$ cat config.mk
export PLATFORM = ihp-sg13g2
export DESIGN_NAME = jtdd2_adpcm_cache
export DESIGN_NICKNAME = d
export VERILOG_FILES = /design/src/rtl/jtdd2_adpcm_cache_pkg.sv /design/src/rtl/jtdd2_adpcm_line.sv /design/src/rtl/jtdd2_adpcm_cache.sv
export SDC_FILE = /design/constraint.sdc
export NUM_CORES = 1
export LEC_CHECK = 0
export BUFFER_PORTS_ARGS = -buffer_cell sg13g2_buf_2
export CAP_MARGIN = 20
export CORE_UTILIZATION = 50
export CTS_CLUSTER_SIZE = 5
export DETAILED_ROUTE_END_ITERATION = 16
export PLACE_DENSITY = 0.71
export SLEW_MARGIN = 20
export SYNTH_ARGS = -nofsm -noshare
export SYNTH_HDL_FRONTEND = slang
export SYNTH_SLANG_ARGS = --single-unit
$ cat constraint.sdc
create_clock -name clk -period 2 [get_ports clk]
set_clock_uncertainty 0.05 [all_clocks]
set_input_delay 0.2 -clock clk [delete_from_list [all_inputs] [get_ports clk]]
set_output_delay 0.2 -clock clk [all_outputs]
set_load 0.005 [all_outputs]
$ cat src/rtl/jtdd2_adpcm_cache_pkg.sv
`default_nettype none
//==============================================================================
// Module : jtdd2_adpcm_cache_pkg
// Brief  : State encoding and line geometry shared by the ADPCM read cache.
// Rev    : 1.0  initial release
//==============================================================================
package jtdd2_adpcm_cache_pkg;

  typedef enum logic [1:0] {
    ST_IDLE     = 2'd0,
    ST_DEMAND   = 2'd1,
    ST_PREFETCH = 2'd2
  } cache_state_t;

  localparam int c_LINE_BITS = 32;

endpackage
`default_nettype wire

$ cat src/rtl/jtdd2_adpcm_line.sv
`default_nettype none
//==============================================================================
// Module : jtdd2_adpcm_line
// Brief  : One cache entry: valid/tag/data registers, hit compare, byte select.
// Rev    : 1.0  initial release
//==============================================================================
module jtdd2_adpcm_line
  import jtdd2_adpcm_cache_pkg::*;
#(
  parameter int TW = 16,
  parameter int LW = 2
) (
  input  logic                   clk,
  input  logic                   rst_n,
  input  logic                   i_clr,
  input  logic                   i_we,
  input  logic [TW-1:0]          i_wr_tag,
  input  logic [c_LINE_BITS-1:0] i_wr_data,
  input  logic [TW-1:0]          i_rd_tag,
  input  logic [LW-1:0]          i_rd_sel,
  output logic                   o_valid,
  output logic [TW-1:0]          o_tag,
  output logic                   o_hit,
  output logic [7:0]             o_byte
);

  logic                   r_valid;
  logic [TW-1:0]          r_tag;
  logic [c_LINE_BITS-1:0] r_data;

  // Invalidate has priority over a fill arriving in the same cycle.
  always_ff @(posedge clk or negedge rst_n) begin
    if (!rst_n) begin
      r_valid <= 1'b0;
      r_tag   <= '0;
      r_data  <= '0;
    end else if (i_clr) begin
      r_valid <= 1'b0;
    end else if (i_we) begin
      r_valid <= 1'b1;
      r_tag   <= i_wr_tag;
      r_data  <= i_wr_data;
    end
  end

  assign o_valid = r_valid;
  assign o_tag   = r_tag;
  assign o_hit   = r_valid && (r_tag == i_rd_tag);
  assign o_byte  = r_data[{i_rd_sel, 3'b000} +: 8];

endmodule
`default_nettype wire

$ cat src/rtl/jtdd2_adpcm_cache.sv
`default_nettype none
//==============================================================================
// Module : jtdd2_adpcm_cache
// Brief  : Two-line ADPCM ROM read buffer with next-line prefetch on demand fill.
// Rev    : 1.0  initial release
//==============================================================================
module jtdd2_adpcm_cache
  import jtdd2_adpcm_cache_pkg::*;
#(
  parameter int AW = 18,
  parameter int LW = 2
) (
  input  logic             clk,
  input  logic             rst_n,
  input  logic             flush,
  input  logic [AW-1:0]    addr,
  input  logic             cs,
  output logic [7:0]       dout,
  output logic             ok,
  output logic [AW-LW-1:0] mem_addr,
  output logic             mem_cs,
  input  logic [31:0]      mem_data,
  input  logic             mem_ok
);

  localparam int TW = AW - LW;

  cache_state_t  r_state;
  logic          r_lru;
  logic          r_target;
  logic          r_discard;
  logic          r_ok;
  logic          r_mem_cs;
  logic [AW-1:0] r_addr;
  logic [7:0]    r_dout;
  logic [TW-1:0] r_mem_addr;

  logic [TW-1:0] w_tag;
  logic [LW-1:0] w_sel;
  logic [1:0]    w_valid;
  logic [1:0]    w_hit;
  logic [1:0]    w_we;
  logic [TW-1:0] w_line_tag  [2];
  logic [7:0]    w_line_byte [2];
  logic          w_any_hit;
  logic          w_fill;
  logic          w_next_res;
  logic [TW-1:0] w_next;

  assign w_tag      = addr[AW-1:LW];
  assign w_sel      = addr[LW-1:0];
  assign w_any_hit  = cs && (w_hit != 2'b00);
  // A returning line is kept only if no flush touched this request.
  assign w_fill     = r_mem_cs && mem_ok && !flush && !r_discard;
  assign w_next     = r_mem_addr + TW'(1);
  assign w_next_res = w_valid[~r_target] && (w_line_tag[~r_target] == w_next);

  generate
    for (genvar gi = 0; gi < 2; gi++) begin : g_line
      assign w_we[gi] = w_fill && (r_target == 1'(gi));
      jtdd2_adpcm_line #(
        .TW (TW),
        .LW (LW)
      ) u_line (
        .clk       (clk),
        .rst_n     (rst_n),
        .i_clr     (flush),
        .i_we      (w_we[gi]),
        .i_wr_tag  (r_mem_addr),
        .i_wr_data (mem_data),
        .i_rd_tag  (w_tag),
        .i_rd_sel  (w_sel),
        .o_valid   (w_valid[gi]),
        .o_tag     (w_line_tag[gi]),
        .o_hit     (w_hit[gi]),
        .o_byte    (w_line_byte[gi])
      );
    end
  endgenerate

  always_ff @(posedge clk or negedge rst_n) begin
    if (!rst_n) begin
      r_state    <= ST_IDLE;
      r_lru      <= 1'b0;
      r_target   <= 1'b0;
      r_discard  <= 1'b0;
      r_ok       <= 1'b0;
      r_mem_cs   <= 1'b0;
      r_addr     <= '0;
      r_dout     <= '0;
      r_mem_addr <= '0;
    end else begin
      if (flush) begin
        r_ok <= 1'b0;
      end else if (w_any_hit) begin
        r_ok   <= 1'b1;
        r_addr <= addr;
        r_dout <= w_hit[0] ? w_line_byte[0] : w_line_byte[1];
        r_lru  <= w_hit[0];
      end
      case (r_state)
        ST_IDLE: begin
          if (cs && !w_any_hit && !flush) begin
            r_mem_addr <= w_tag;
            r_mem_cs   <= 1'b1;
            r_target   <= r_lru;
            r_discard  <= 1'b0;
            r_state    <= ST_DEMAND;
          end
        end
        ST_DEMAND: begin
          if (flush) r_discard <= 1'b1;
          if (mem_ok) begin
            r_mem_cs  <= 1'b0;
            r_discard <= 1'b0;
            if (!w_fill) begin
              r_state <= ST_IDLE;
            end else begin
              r_lru <= ~r_target;
              if (w_next_res) begin
                r_state <= ST_IDLE;
              end else begin
                // The other entry takes the prefetch; lru is left pointing at it.
                r_state    <= ST_PREFETCH;
                r_target   <= ~r_target;
                r_mem_addr <= w_next;
              end
            end
          end
        end
        ST_PREFETCH: begin
          if (!r_mem_cs) begin
            if (flush) r_state  <= ST_IDLE;
            else       r_mem_cs <= 1'b1;
          end else begin
            if (flush) r_discard <= 1'b1;
            if (mem_ok) begin
              r_mem_cs  <= 1'b0;
              r_discard <= 1'b0;
              r_state   <= ST_IDLE;
            end
          end
        end
        default: r_state <= ST_IDLE;
      endcase
    end
  end

  assign dout     = r_dout;
  assign ok       = r_ok && cs && (addr == r_addr);
  assign mem_addr = r_mem_addr;
  assign mem_cs   = r_mem_cs;

endmodule
`default_nettype wire

== After elaboration in Yosys (flattened, before gate mapping) ==
Index checks and enable logic that the tools add are counted.

* Output and inout port bits: 26
* Register bits: 147

* Shift operators: 2
* Mux-type cells: 46
* Add/sub/neg operators: 1
* Reductions and logical operators: 30
* $lt $le $gt $ge: 2
* Bitwise operators: 3
* Equality and inequality tests: 13

{| class="wikitable"
|+ Operators with widths
! cell !! count
|-
| 16-bit 2-to-1 mux || 7
|-
| 32-bit by 6-bit indexed part select with 8-bit output || 2
|-
| 16-bit == test || 3
|-
| 16-bit case mux with 2 select lines || 1
|-
| 1-bit 2-to-1 mux || 26
|-
| 18-bit == test || 1
|-
| 16-bit by 1-bit adder with 16-bit output, second input constant || 1
|-
| 2-bit 2-to-1 mux || 7
|-
| 1-bit logical AND || 13
|-
| 2-bit inequality test, second input constant || 5
|-
| 2-bit nonzero test || 5
|-
| 8-bit 2-to-1 mux || 1
|-
| 3-bit inequality test, second input constant || 2
|-
| 1-bit case mux with 3 select lines || 2
|-
| 2-bit case mux with 3 select lines || 1
|-
| 2-bit AND reduction || 3
|-
| 3-bit AND reduction || 2
|-
| 5-bit AND reduction || 1
|-
| 4-bit AND reduction || 1
|-
| 1-bit zero test || 3
|-
| 3-bit nonzero test || 1
|-
| 2-bit by 1-bit == test with 1-bit output, second input constant || 1
|-
| 2-bit == test, second input constant || 1
|-
| 2-bit greater-or-equal comparator, second input constant || 1
|-
| 5 further kinds || 6
|}

== Logic depth before layout (Yosys ltp) ==
Gate-level depths: netlist (run 1).

* Depth after elaboration: 11
* Mapped depth: 12
* Gate-level depth less buffers: 8

== Cells and area by module ==
Synthesis (run 1) repeated with hierarchy kept, for this count alone.

* Cells, all modules: 672
* Area total of the unflattened synthesis: 14414.7 µm²

{| class="wikitable"
|+ Modules (own cells, without submodules)
! module !! sequential area each (µm²) !! cells an instance !! area an instance (µm²) !! instances
|-
| jtdd2_adpcm_line || 2400.5 || 137 || 4004.4 || 2
|-
| jtdd2_adpcm_cache || 2400.5 || 398 || 6405.9 || 1
|}

== Worst setup path before layout (run 1) ==
Ideal clock, no wire load.

* Kind: register to register
* From: register r_mem_addr[3] (netlist: mem_addr[3])
* To: register r_mem_addr[10] (netlist: mem_addr[10])
* Buffers on the path: 4
* Arrival time: 1570 ps
* Setup slack: 242 ps
* Library setup time: 138 ps
* Cell stages (with the launch flop): 13
* Clock period less this slack: 1758 ps
* Path through: dfrbpq_1 buf_8 nand4_1 buf_4 nor4_2 mux2_1 mux2_1 a21o_1 nand4_1 buf_4 buf_16 nand2b_1 a221oi_1

* Longest elaborated chain between the ends: 5
* Elaborated cells between the ends (all ways): 9
* Classes of those cells: add/sub: 1; eq/ne: 2; mux: 4; reduce/logical: 2

{| class="wikitable"
|+ RTL lines
! what !! line !! source
|-
| from (decl) || jtdd2_adpcm_cache.sv:36 || <nowiki>logic [TW-1:0] r_mem_addr;</nowiki>
|-
| from (signal assigned) || jtdd2_adpcm_cache.sv:104 || <nowiki>r_mem_addr <= w_tag;</nowiki>
|-
| from (signal assigned) || jtdd2_adpcm_cache.sv:126 || <nowiki>r_mem_addr <= w_next;</nowiki>
|-
| 16-bit by 1-bit adder with 16-bit output (*) || jtdd2_adpcm_cache.sv:55 || <nowiki>assign w_next = r_mem_addr + TW'(1);</nowiki>
|-
| 16-bit == test or 16-bit 2-to-1 mux (tied branches) || jtdd2_adpcm_cache.sv:56, jtdd2_adpcm_cache.sv:120 ||
|-
| 1-bit logical AND or 16-bit 2-to-1 mux (tied branches) || jtdd2_adpcm_cache.sv:56, jtdd2_adpcm_cache.sv:116 ||
|-
| 2-bit inequality test (no source line) or 16-bit 2-to-1 mux (tied branches) || - ||
|-
| 5-bit AND reduction (no source line) or 16-bit case mux with 2 select lines (tied branches) || - ||
|}

Mark *: on every way between the ends. The rest lies on a longest branch, timed or not. The select of a mux whose other input is x is not followed.
A chain may end at the register's enable or synchronous reset.

== Final worst setup path (run 1) ==
* From: register r_mem_addr[6] (netlist: mem_addr[6])
* To: register r_mem_addr[0] (netlist: mem_addr[0])

* Longest elaborated chain between the ends: 5

{| class="wikitable"
|+ RTL lines
! what !! line !! source
|-
| 16-bit by 1-bit adder with 16-bit output || jtdd2_adpcm_cache.sv:55 ||
|-
| 16-bit == test || jtdd2_adpcm_cache.sv:56 || <nowiki>assign w_next_res = w_valid[~r_target] && (w_line_tag[~r_target] == w_next);</nowiki>
|-
| 1-bit logical AND || jtdd2_adpcm_cache.sv:56 ||
|-
| 2-bit inequality test (no source line) || - ||
|-
| 5-bit AND reduction (no source line) || - ||
|}

No other way between the ends.

==> run metrics, run 1 <==
Max H-tree Level 5; total global routing overflow 0; Final setup viols 0; fin crit period 1.99 ns; Seq/Total Area, Yosys 48.8%; Fin. Hold Viols 0; drt wl/cell 32.3 um; max-slew violations 0; clock sink count 147; Synthesized Nets 788; Compound-Gate Fraction of Synth Area 5.56%; Clk pwr share 27.3%; main combinational cell family by area after synthesis multiplexers; Pleak 849 nW; Netlist Area Pre-Place 14800 um^2; GP Congestion 0.509; fin crit share 99.4%; Core Util, Final 61.3%; cell area power density 710 nW/um^2; Initial Util 50.7%; post-synthesis xor/xnor area fraction 6.78%; Int Power 9.62 mW; initial antenna violation count 0; CORE AREA 29100 um^2; net switching power 3.06 mW; vias after detailed routing 6492; DR DRC count 0; Die Ht 207 um; I/O pin cnt 81; outcome finished, violations left; Worst EP required 2.19 ns; total power 12.7 mW; pins over their fanout limit 1; Critical Path Sink Type register; share of post-route cells with drive strength above 1 17.8%; Worst-path clk slew 0.03 ns; vias in the first global route 6773; Yosys reg bits 147; Metal4 wire len 1700 um; switch share 24.1%; crit start category register; post-route ant nets 0; Die ar. 42800 um^2; Crit Path Max Fanout 5; IO Port Bufs 80; DP HPWL 23100 um; clk buf depth 3; pre-CTS setup slack -0.0440 ns; post-synthesis cell count 733; gr usage total 9.80%; yosys warns 1; Rows 45; Seq pwr share 48.4%; worst vdd ir 18.0 mV; total routed wire length on the Metal2 layer 16900 um; logic gate share of total power 24.3%; CTS Root Cell buf_8; Worst Hold Class in -> reg; slew margin rel. 88.5%; area delta synth->final 20.9%; Mean Syn Cell Area 20.2 um^2; first-pass GRT wire length 48100 um; Post-synth top flop dfrbpq_1; worst-skew pair later-pin latency 0.37 ns; RSZ-0062 raised after global routing true; CTS tree done; DRT Wirelength 30800 um; Least-Margin Pin Slew 0.289 ns; Iter 0 DRT Violations 448; crit path setup slack, layout 0.0114 ns; total CTS buffers 49; vias per std cell 6.81; diode count 0; max-cap violation count 0; failing checks fanout limit; kind of critical path reg -> reg; Tap Cells 0; largest net degree at the start of global routing 17; Simple-Gate Fraction of Synth Area 13.3%; mux contribution to synthesized area 19.5%; Die Wd 207 um; Metal3 wire length 12200 um; Max Clock Freq 503 MHz; Synth cell types 32; first drt pass iteration count 7; NumNets Final 997; critical-path cell list nand4_1 > buf_2 > nor4_2 > xnor2_1 > mux2_1 > a21o_1 > nand4_1 > buf_2 > buf_8 > buf_1 > a221oi_1 > o21ai_1; Crit-path slowest cell nor4_2; CP peak stage delay 0.24 ns; Data arrival, critical path 2.18 ns
-- worst max-delay path, delay by kind of cell (launching register included) --
kind / cells / cell delay (ns)
compound gates: 3 / 0.33
simple gates: 3 / 0.56
xor+xnor: 1 / 0.15
mux: 1 / 0.13
flops: 1 / 0.19
buf+inv: 4 / 0.45
-- power by group through the flow --
stage	clock network, mW	logic (mW)	registers, mW
after floorplan	0	2.36	5.94
after detailed placement	0	2.96	6.16
final	3.46	3.08	6.14
after global placement	0	2.87	6.10
after global routing	3.61	3.35	6.25
after CTS	3.46	3.04	6.14
-- layout make-up --
| class | count | area [um^2] |
|---|---|---|
| Sequential cell | 147 | 7210 |
| Clock inverter | 13 | 70.8 |
| Inverter | 14 | 76.2 |
| Fill cell | 1408 | 11300 |
| Multi-Input combinational cell | 490 | 6680 |
| Timing Repair Buffer | 240 | 2310 |
| Clock buffer | 49 | 1500 |
-- placed cells by master (no fill, tap or decap), drive strengths merged, types with 21 or more instances in the layout --
cell           n
buf          257
dfrbpq       147
mux2         125
xnor2         45
nand2         38
nand3         36
dlygate4sd3   32
inv           27
o21ai         25
xor2          24
nor2          21
-- state kept, by name (all words and copies together) (netlist names) --
register,cells
g_line.u_line.r_data,64
g_line.u_line.o_tag,32
r_addr,18
mem_addr,16
dout,8
g_line.u_line.o_valid,2
r_state,2
mem_cs,1
r_discard,1
r_lru,1
r_ok,1
r_target,1
-- worst paths after layout --
path | start | endpoint | slack (ns) | depth (start not counted)
setup / recovery | mem_addr[6] | mem_addr[0] | 0.01 | 12
hold / removal | mem_ok | r_state[1] | 0.04 | 3
setup reg to reg | mem_addr[6] | mem_addr[0] | 0.01 | 12
hold reg to reg | r_ok | r_ok | 0.24 | 2
max in group asynchronous | rst_n | g_line[1].u_line.o_tag[6] | 1.21 | 4
min in group asynchronous | rst_n | g_line[0].u_line.r_data[28] | 0.15 | 2
-- per-stage QoR --
stage,instance area (um^2),std cells,hold WS (ns),TNS [ns]
2_1_floorplan,14800,733,0.218,0
3_3_place_gp,15600,846,0.231,0
3_5_place_dp,15600,846,0.235,-0.0964
4_1_cts,17700,945,0.00912,-0.00858
5_1_grt,17900,953,0.0156,-1.01
6_report,17900,953,0.0366,0
-- logic make-up after synthesis --
family                 count (synthesis)
AND/OR/NAND/NOR                      206
flip-flops                           147
multiplexers                         141
buffers and inverters                 96
AO/OA/AOI/OAI                         74
XOR/XNOR                              69
-- cells in the mapped netlist (17+ instances only) --
cell	number	area share [%]
mux2_1	125	15
nand4_1	17	1.3
nand2b_1	17	1.0
nand2_1	38	1.9
nor4_1	17	1.3
buf_1	53	2.6
xor2_1	24	2.4
dfrbpq_1	147	49
nor2_1	21	1.0
nand3_1	36	2.2
o21ai_1	25	1.5
xnor2_1	45	4.4
a221oi_1	18	1.8
-- routing by layer --
| layer | track usage, % | part of all wire (%) | up-vias |
|---|---|---|---|
| Metal5 | 0 | 0.0098 | - |
| Metal4 | 0.791 | 5.5 | 2 |
| Metal3 | 13.8 | 40 | 239 |
| Metal2 | 26.0 | 55 | 3082 |
| Metal1 | - | - | 3169 |
-- repair_timing --
item	4_1_cts	5_1_grt
setup buffers	5	9
hold endpoints to repair	64	0
setup endpoints to repair	8	16
resized for setup	4	15
pin swaps	5	16
hold buffers	32	0
Note: power is estimated with default switching activity, not from simulation.
==> run 2: changes to the inputs <==
--- a/config.mk
+++ b/config.mk
@@ -7,6 +7,7 @@
 export LEC_CHECK = 0
 export BUFFER_PORTS_ARGS = -buffer_cell sg13g2_buf_2
 export CAP_MARGIN = 20
+export CORE_ASPECT_RATIO = 1.5
 export CORE_UTILIZATION = 50
 export CTS_CLUSTER_SIZE = 5
 export DETAILED_ROUTE_END_ITERATION = 16
@@ -14,4 +15,5 @@
 export SLEW_MARGIN = 20
 export SYNTH_ARGS = -nofsm -noshare
 export SYNTH_HDL_FRONTEND = slang
+export SYNTH_HIERARCHICAL = 1
 export SYNTH_SLANG_ARGS = --single-unit
==> run 2 against run 1 <==
Net effect:
- the run still ends with fanout limit unresolved
- setup slack improved by 0.032 ns
- synthesized cell count decreased by 8.3%
- register-to-register slack gained 0.03 ns
- clock-buffer cell count unchanged
- power fell by 0.14%
- die area down 1.4%
- design area is 1.6% lower
- sequential power is 0.8% lower
- global-route usage rose by 0.20 points
- sequential cell count did not move
- first-iteration DRC count decreased by 3.1%
==> run metrics, run 2 <==
most frequent cells in the layout dfrbpq_1 (141), mux2_1 (132), buf_1 (91), buf_2 (91); CTS tree done; clock sink count 147; area delta synth->final 21.9%; Die ar. 42200 um^2; Yosys reg bits 147; vias per std cell 6.91; CORE AREA 28200 um^2; max-slew violations 0; post-synthesis cell count 672; share of post-route cells with drive strength above 1 19.0%; fin crit period 1.96 ns; Worst Hold Class in -> reg; fin cells 917; Max H-tree Level 5; Pleak 822 nW; Final setup viols 0; DP HPWL 23600 um; diode count 0; number of flip-flops under the largest register name 64; vias after detailed routing 6332; Rows 54; Placed Instances 809; DRT Wirelength 31500 um; Crit Path Max Fanout 7; synth top area cells dfrbpq_1 (50%), mux2_1 (17%), mux4_1 (4.2%); Synth cell types 39; Top reg by flops g_line.u_line/r_data; Initial Util 51.1%; worst-skew pair later-pin latency 0.38 ns; max-cap violation count 0; first-pass GRT wire length 47400 um; slew margin rel. 88.1%; CTS Root Cell buf_8; yosys warns 5; Tap Cells 0; GP Congestion 0.560; Synth top cells by count dfrbpq_1 (147), mux2_1 (132), xnor2_1 (39); dominant cell type by area after synthesis dfrbpq_1; gr usage total 10.0%; WHS 0.0396 ns; cell area power density 721 nW/um^2; Worst EP required 2.19 ns; drt wl/cell 34.3 um; post-route ant nets 0; fin crit share 97.8%; outcome finished, violations left; Netlist Area Pre-Place 14400 um^2; Fin. Hold Viols 0; Data arrival, critical path 2.15 ns; initial antenna violation count 0; total global routing overflow 0; largest net degree at the start of global routing 17; Least-Margin Pin Slew 0.300 ns; NumNets Final 961; Synth top area share 50.0%; Metal4 wire len 2170 um; Synthesized Nets 727; Post-synth top flop dfrbpq_1; RSZ-0062 raised after global routing true; Seq/Total Area, Yosys 50.0%; first drt pass iteration count 4; Die Ht 243 um; Metal3 wire length 12000 um; total routed wire length on the Metal2 layer 17300 um; IO Port Bufs 80; total CTS buffers 49; Worst-path clk slew 0.03 ns; failing checks fanout limit; Fill cells 1301; clk buf depth 3; worst vdd ir 15.9 mV; Die Wd 174 um; crit start category register; DR DRC count 0; commonest non-fill, non-tap cell in the layout dfrbpq_1; Critical Path Sink Type register; pins over their fanout limit 1; vias in the first global route 6395; Mean Syn Cell Area 21.5 um^2; I/O pin cnt 81; Total Neg Setup Slack 0 ns; most frequent cell after synthesis dfrbpq_1; kind of critical path reg -> reg; Iter 0 DRT Violations 434; Max Clock Freq 511 MHz
==> run 2: cell count changes after synthesis, moves of 10 or more <==
cell	change
buf_1	-39
nand3_1	-24
a21oi_1	+22
nor2_1	+17
a22oi_1	+13
a221oi_1	-12
and3_1	-11
nand2b_1	-11
nor2b_1	+11
o21ai_1	-11
and2_1	+10
==> run 2: cell type report <==
| class | count | area (um^2) | area share, % |
|---|---|---|---|
| clock buffer | 49 | 1500 | 8.56 |
| clock inverter | 13 | 70.8 | 0.403 |
| inverter | 11 | 59.9 | 0.341 |
| multi-input combinational | 465 | 6400 | 36.4 |
| sequential | 147 | 7210 | 41.1 |
| timing repair buffer | 232 | 2320 | 13.2 |
==> run 2: kinds of logic after synthesis <==
family | share of synthesized area [%]
buffers and inverters | 5.69
xor gates and xnor gates | 6.44
DFF | 50.0
AOI/OAI and AO/OA | 5.94
muxes | 21.1
and+or+nand+nor | 10.9
==> run 2: routing by layer <==
layer	up-vias	GRT usage, %	share of wire, %
Metal1	3017	-	-
Metal2	3039	27.8	55
Metal3	272	13.3	38
Metal4	4	0.803	6.9
Metal5	-	0	0.048
==> run 2: path summary, 6_finish.rpt <==
| path | start | to | slack (ns) | depth (start not counted) |
|---|---|---|---|---|
| min in group asynchronous | rst_n | g_line[1].u_line/r_data[7] | 0.06 | 1 |
| worst max-delay path | mem_addr[0] | mem_addr[2] | 0.04 | 10 |
| worst max register to register | mem_addr[0] | mem_addr[2] | 0.04 | 10 |
| max in group asynchronous | rst_n | r_addr[10] | 1.22 | 4 |
| worst min register to register | dout[6] | dout[6] | 0.26 | 2 |
| worst min-delay path | addr[12] | r_addr[12] | 0.04 | 2 |
==> run 2: stage by stage <==
stage	cell area [um^2]	total power, mW	worst slack (ns)	utilization, %
global route	17600	13.2	-0.0374	62.2
floorplan	14400	8.24	0.0218	-
detailed placement	15200	9.05	0.0182	54.0
global placement	15200	8.91	0.0804	54.0
finish	17600	12.7	0.0432	62.2
CTS	17400	12.6	0.0222	61.5
==> run 2: worst max-delay path: stages (launching register included) <==
cell and delay (ns):
dfrbpq_2 0.19, nand4_1 0.20, nor4_2 0.24, and3_1 0.20, mux2_2 0.20, nor4_2 0.18, nand3_1 0.14, a21o_2 0.15
buf_1 0.08, buf_4 0.10, a22oi_1 0.08
==> run 2: repair_timing <==
action / CTS / global route
resized for setup: 2 / 10
pin swaps: 0 / 10
hold buffers: 33 / 6
endpoints found under the hold margin: 64 / 9
endpoints found under the setup margin: 3 / 13
setup buffers: 0 / 7
==> run 2: power breakdown <==
part / internal (mW) / total (mW) / switching (mW)
Clock: 2.39 / 3.49 / 1.10
Sequential: 5.52 / 6.09 / 0.567
Combinational: 1.67 / 3.09 / 1.42
Total: 9.58 / 12.7 / 3.09
==> run 3: changes to the inputs <==
--- a/config.mk
+++ b/config.mk
@@ -6,7 +6,6 @@
 export NUM_CORES = 1
 export LEC_CHECK = 0
 export BUFFER_PORTS_ARGS = -buffer_cell sg13g2_buf_2
-export CAP_MARGIN = 20
 export CORE_ASPECT_RATIO = 1.5
 export CORE_UTILIZATION = 50
 export CTS_CLUSTER_SIZE = 5
==> constraint.sdc (replaced) <==
create_clock -name clk -period 2 [get_ports clk]
set_clock_uncertainty 0.05 [all_clocks]
set_input_delay 0.1 -clock clk [delete_from_list [all_inputs] [get_ports clk]]
set_output_delay 0.1 -clock clk [all_outputs]
set_load 0.005 [all_outputs]
==> run 3 against run 2 <==
Net effect:
- the run still ends with fanout limit unresolved
- non-clock buffer count rose by 7
- register-to-register slack better by 0.08 ns
- design area increased by 1.2%
- hold slack better by 0.016 ns
- die area did not move
- critical path type unchanged
==> run metrics, run 3 (synthesis gave the netlist of run 2 again) <==
GP Congestion 0.546; total power 12.6 mW; number of flip-flops under the largest register name 64; reg2reg start mem_addr[0]; vias in the first global route 6464; post-route ant nets 0; hold worst-path end g_line[0].u_line/o_valid; Tap Cells 0; DRT Wirelength 30700 um; total routed wire length on the Metal2 layer 16700 um; share of post-route cells with drive strength above 1 19.1%; Metal3 wire length 11800 um; Worst Hold Class in -> reg; NumNets Final 968; Die ar. 42200 um^2; Data arrival, critical path 2.06 ns; Pleak 806 nW; clock sink count 147; pre-CTS setup slack 0.0433 ns; Fin. Hold Viols 0; CTS tree done; RSZ-0062 raised after global routing false; Worst-path clk slew 0.03 ns; Initial Util 51.1%; CTS Root Cell buf_8; Crit Path Max Fanout 5; drt wl/cell 33.2 um; crit path setup slack, layout 0.118 ns; cell area power density 709 nW/um^2; largest net degree at the start of global routing 17; total CTS buffers 49; Die Wd 174 um; vias per std cell 6.73; Rows 54; pins over their fanout limit 1; diode count 0; area delta synth->final 23.3%; Hold Path Depth 3; slew margin rel. 86.3%; Reg-to-Reg End mem_addr[4]; Worst Setup SP mem_addr[0]; CORE AREA 28200 um^2; crit start category register; max-slew violations 0; Total Neg Setup Slack 0 ns; gr usage total 9.91%; most frequent cells in the layout dfrbpq_1 (142), mux2_1 (132), buf_2 (94), buf_1 (84), dlygate4sd3_1 (52); Worst EP required 2.18 ns; first drt pass iteration count 5; DR DRC count 0; Metal4 wire len 2080 um; post-route cell area 17800 um^2; DP HPWL 23100 um; initial antenna violation count 0; commonest non-fill, non-tap cell in the layout dfrbpq_1; Int Power 9.59 mW; outcome finished, violations left; Crit-path slowest cell dfrbpq_2; Final setup viols 0; HP Start flush; R2R cell count 10; failing checks fanout limit; kind of critical path reg -> reg; Seq pwr share 48.3%; first-pass GRT wire length 47600 um; I/O pin cnt 81; critical-path cell list nand4_1 > buf_1 > nor4_2 > and3_1 > mux2_2 > nor4_2 > nand3_1 > a21o_2 > buf_1 > a22oi_1; IO Port Bufs 80; Die Ht 243 um; switch share 23.9%; max-cap violation count 0; cell area after placement 15200 um^2; total global routing overflow 0; Max Clock Freq 531 MHz; fin crit share 94.1%; R2R setup slack 0.12 ns; Max H-tree Level 5; clk buf depth 3; Iter 0 DRT Violations 393; Clk pwr share 27.4%; Top reg by flops g_line.u_line/r_data; fin crit period 1.88 ns; vias after detailed routing 6224; worst vdd ir 26.4 mV; Critical Path Sink Type register; logic gate share of total power 24.3%; Least-Margin Pin Slew 0.344 ns; worst-skew pair later-pin latency 0.37 ns; CP peak stage delay 0.20 ns; net switching power 3.02 mW
## run 3: cell count changes in the layout (fill, tap and decap cells not counted)
| cell | previous run | this run |
|---|---|---|
| buf_4 | 7 | 5 |
| dlygate4sd3_1 | 39 | 52 |
| nand2_1 | 29 | 28 |
| buf_8 | 37 | 38 |
| nand2_2 | 1 | 2 |
| nor4_1 | 8 | 6 |
| dfrbpq_2 | 6 | 5 |
| buf_2 | 91 | 94 |
| dfrbpq_1 | 141 | 142 |
| and4_2 | 1 | 0 |
| and4_1 | 1 | 2 |
| buf_1 | 91 | 84 |
| nor4_2 | 4 | 6 |
## run 3: worst max-delay path, delay by kind of cell (launching register included)
| family | cells | cell delay, ns |
|---|---|---|
| mux | 1 | 0.19 |
| compound gates | 2 | 0.26 |
| buf+inv | 2 | 0.23 |
| flops | 1 | 0.20 |
| simple gates | 5 | 0.80 |
## run 3: worst max-delay path by stage
| stage | cells after the start | endpoint | slack (ns) |
|---|---|---|---|
| after floorplan | 14 | mem_addr[13] | 0.02 |
| after global placement | 10 | mem_addr[6] | 0.08 |
| after detailed placement | 11 | mem_addr[1] | 0.04 |
| after global routing | 11 | mem_addr[14] | 0.0005 |
| after CTS | 11 | mem_addr[1] | 0.03 |
| final | 10 | mem_addr[4] | 0.12 |
## run 3: layout make-up
cell class / instances / area [um^2]
clock buffers: 50 / 1510
clock inverters: 13 / 70.8
fillers: 1315 / 10400
inverters: 11 / 59.9
multi-input cells: 465 / 6420
flip-flops and latches: 147 / 7210
repair buffers: 239 / 2490
## run 3: metal layers
metal | vias up | share of wire, % | global-route usage [%]
Metal1 | 3034 | - | -
Metal2 | 2965 | 55 | 27.2
Metal3 | 223 | 39 | 13.3
Metal4 | 2 | 6.8 | 1.16
Metal5 | - | 0.068 | 0
## run 3: timing repair
action	CTS	global route
setup buffers	0	7
gates resized for setup	0	9
hold buffers	52	0
endpoints found under the setup margin	0	16
hold endpoints to repair	92	0
## run 3: stage by stage
step / hold slack, ns / std cells / utilization [%]
final: 0.0559 / 925 / 63.0
after global routing: 0.0785 / 925 / 63.0
after CTS: 0.0474 / 918 / 62.6
after detailed placement: 0.229 / 803 / 54.0
after global placement: 0.233 / 803 / 54.0
after floorplan: 0.106 / 672 / -
## run 3: power by group through the flow
stage / registers (mW) / clock network [mW] / logic (mW)
after floorplan: 5.94 / 0 / 2.30
after global placement: 6.06 / 0 / 2.84
after detailed placement: 6.11 / 0 / 2.92
after CTS: 6.08 / 3.47 / 3.01
after global routing: 6.17 / 3.62 / 3.30
final: 6.08 / 3.46 / 3.06
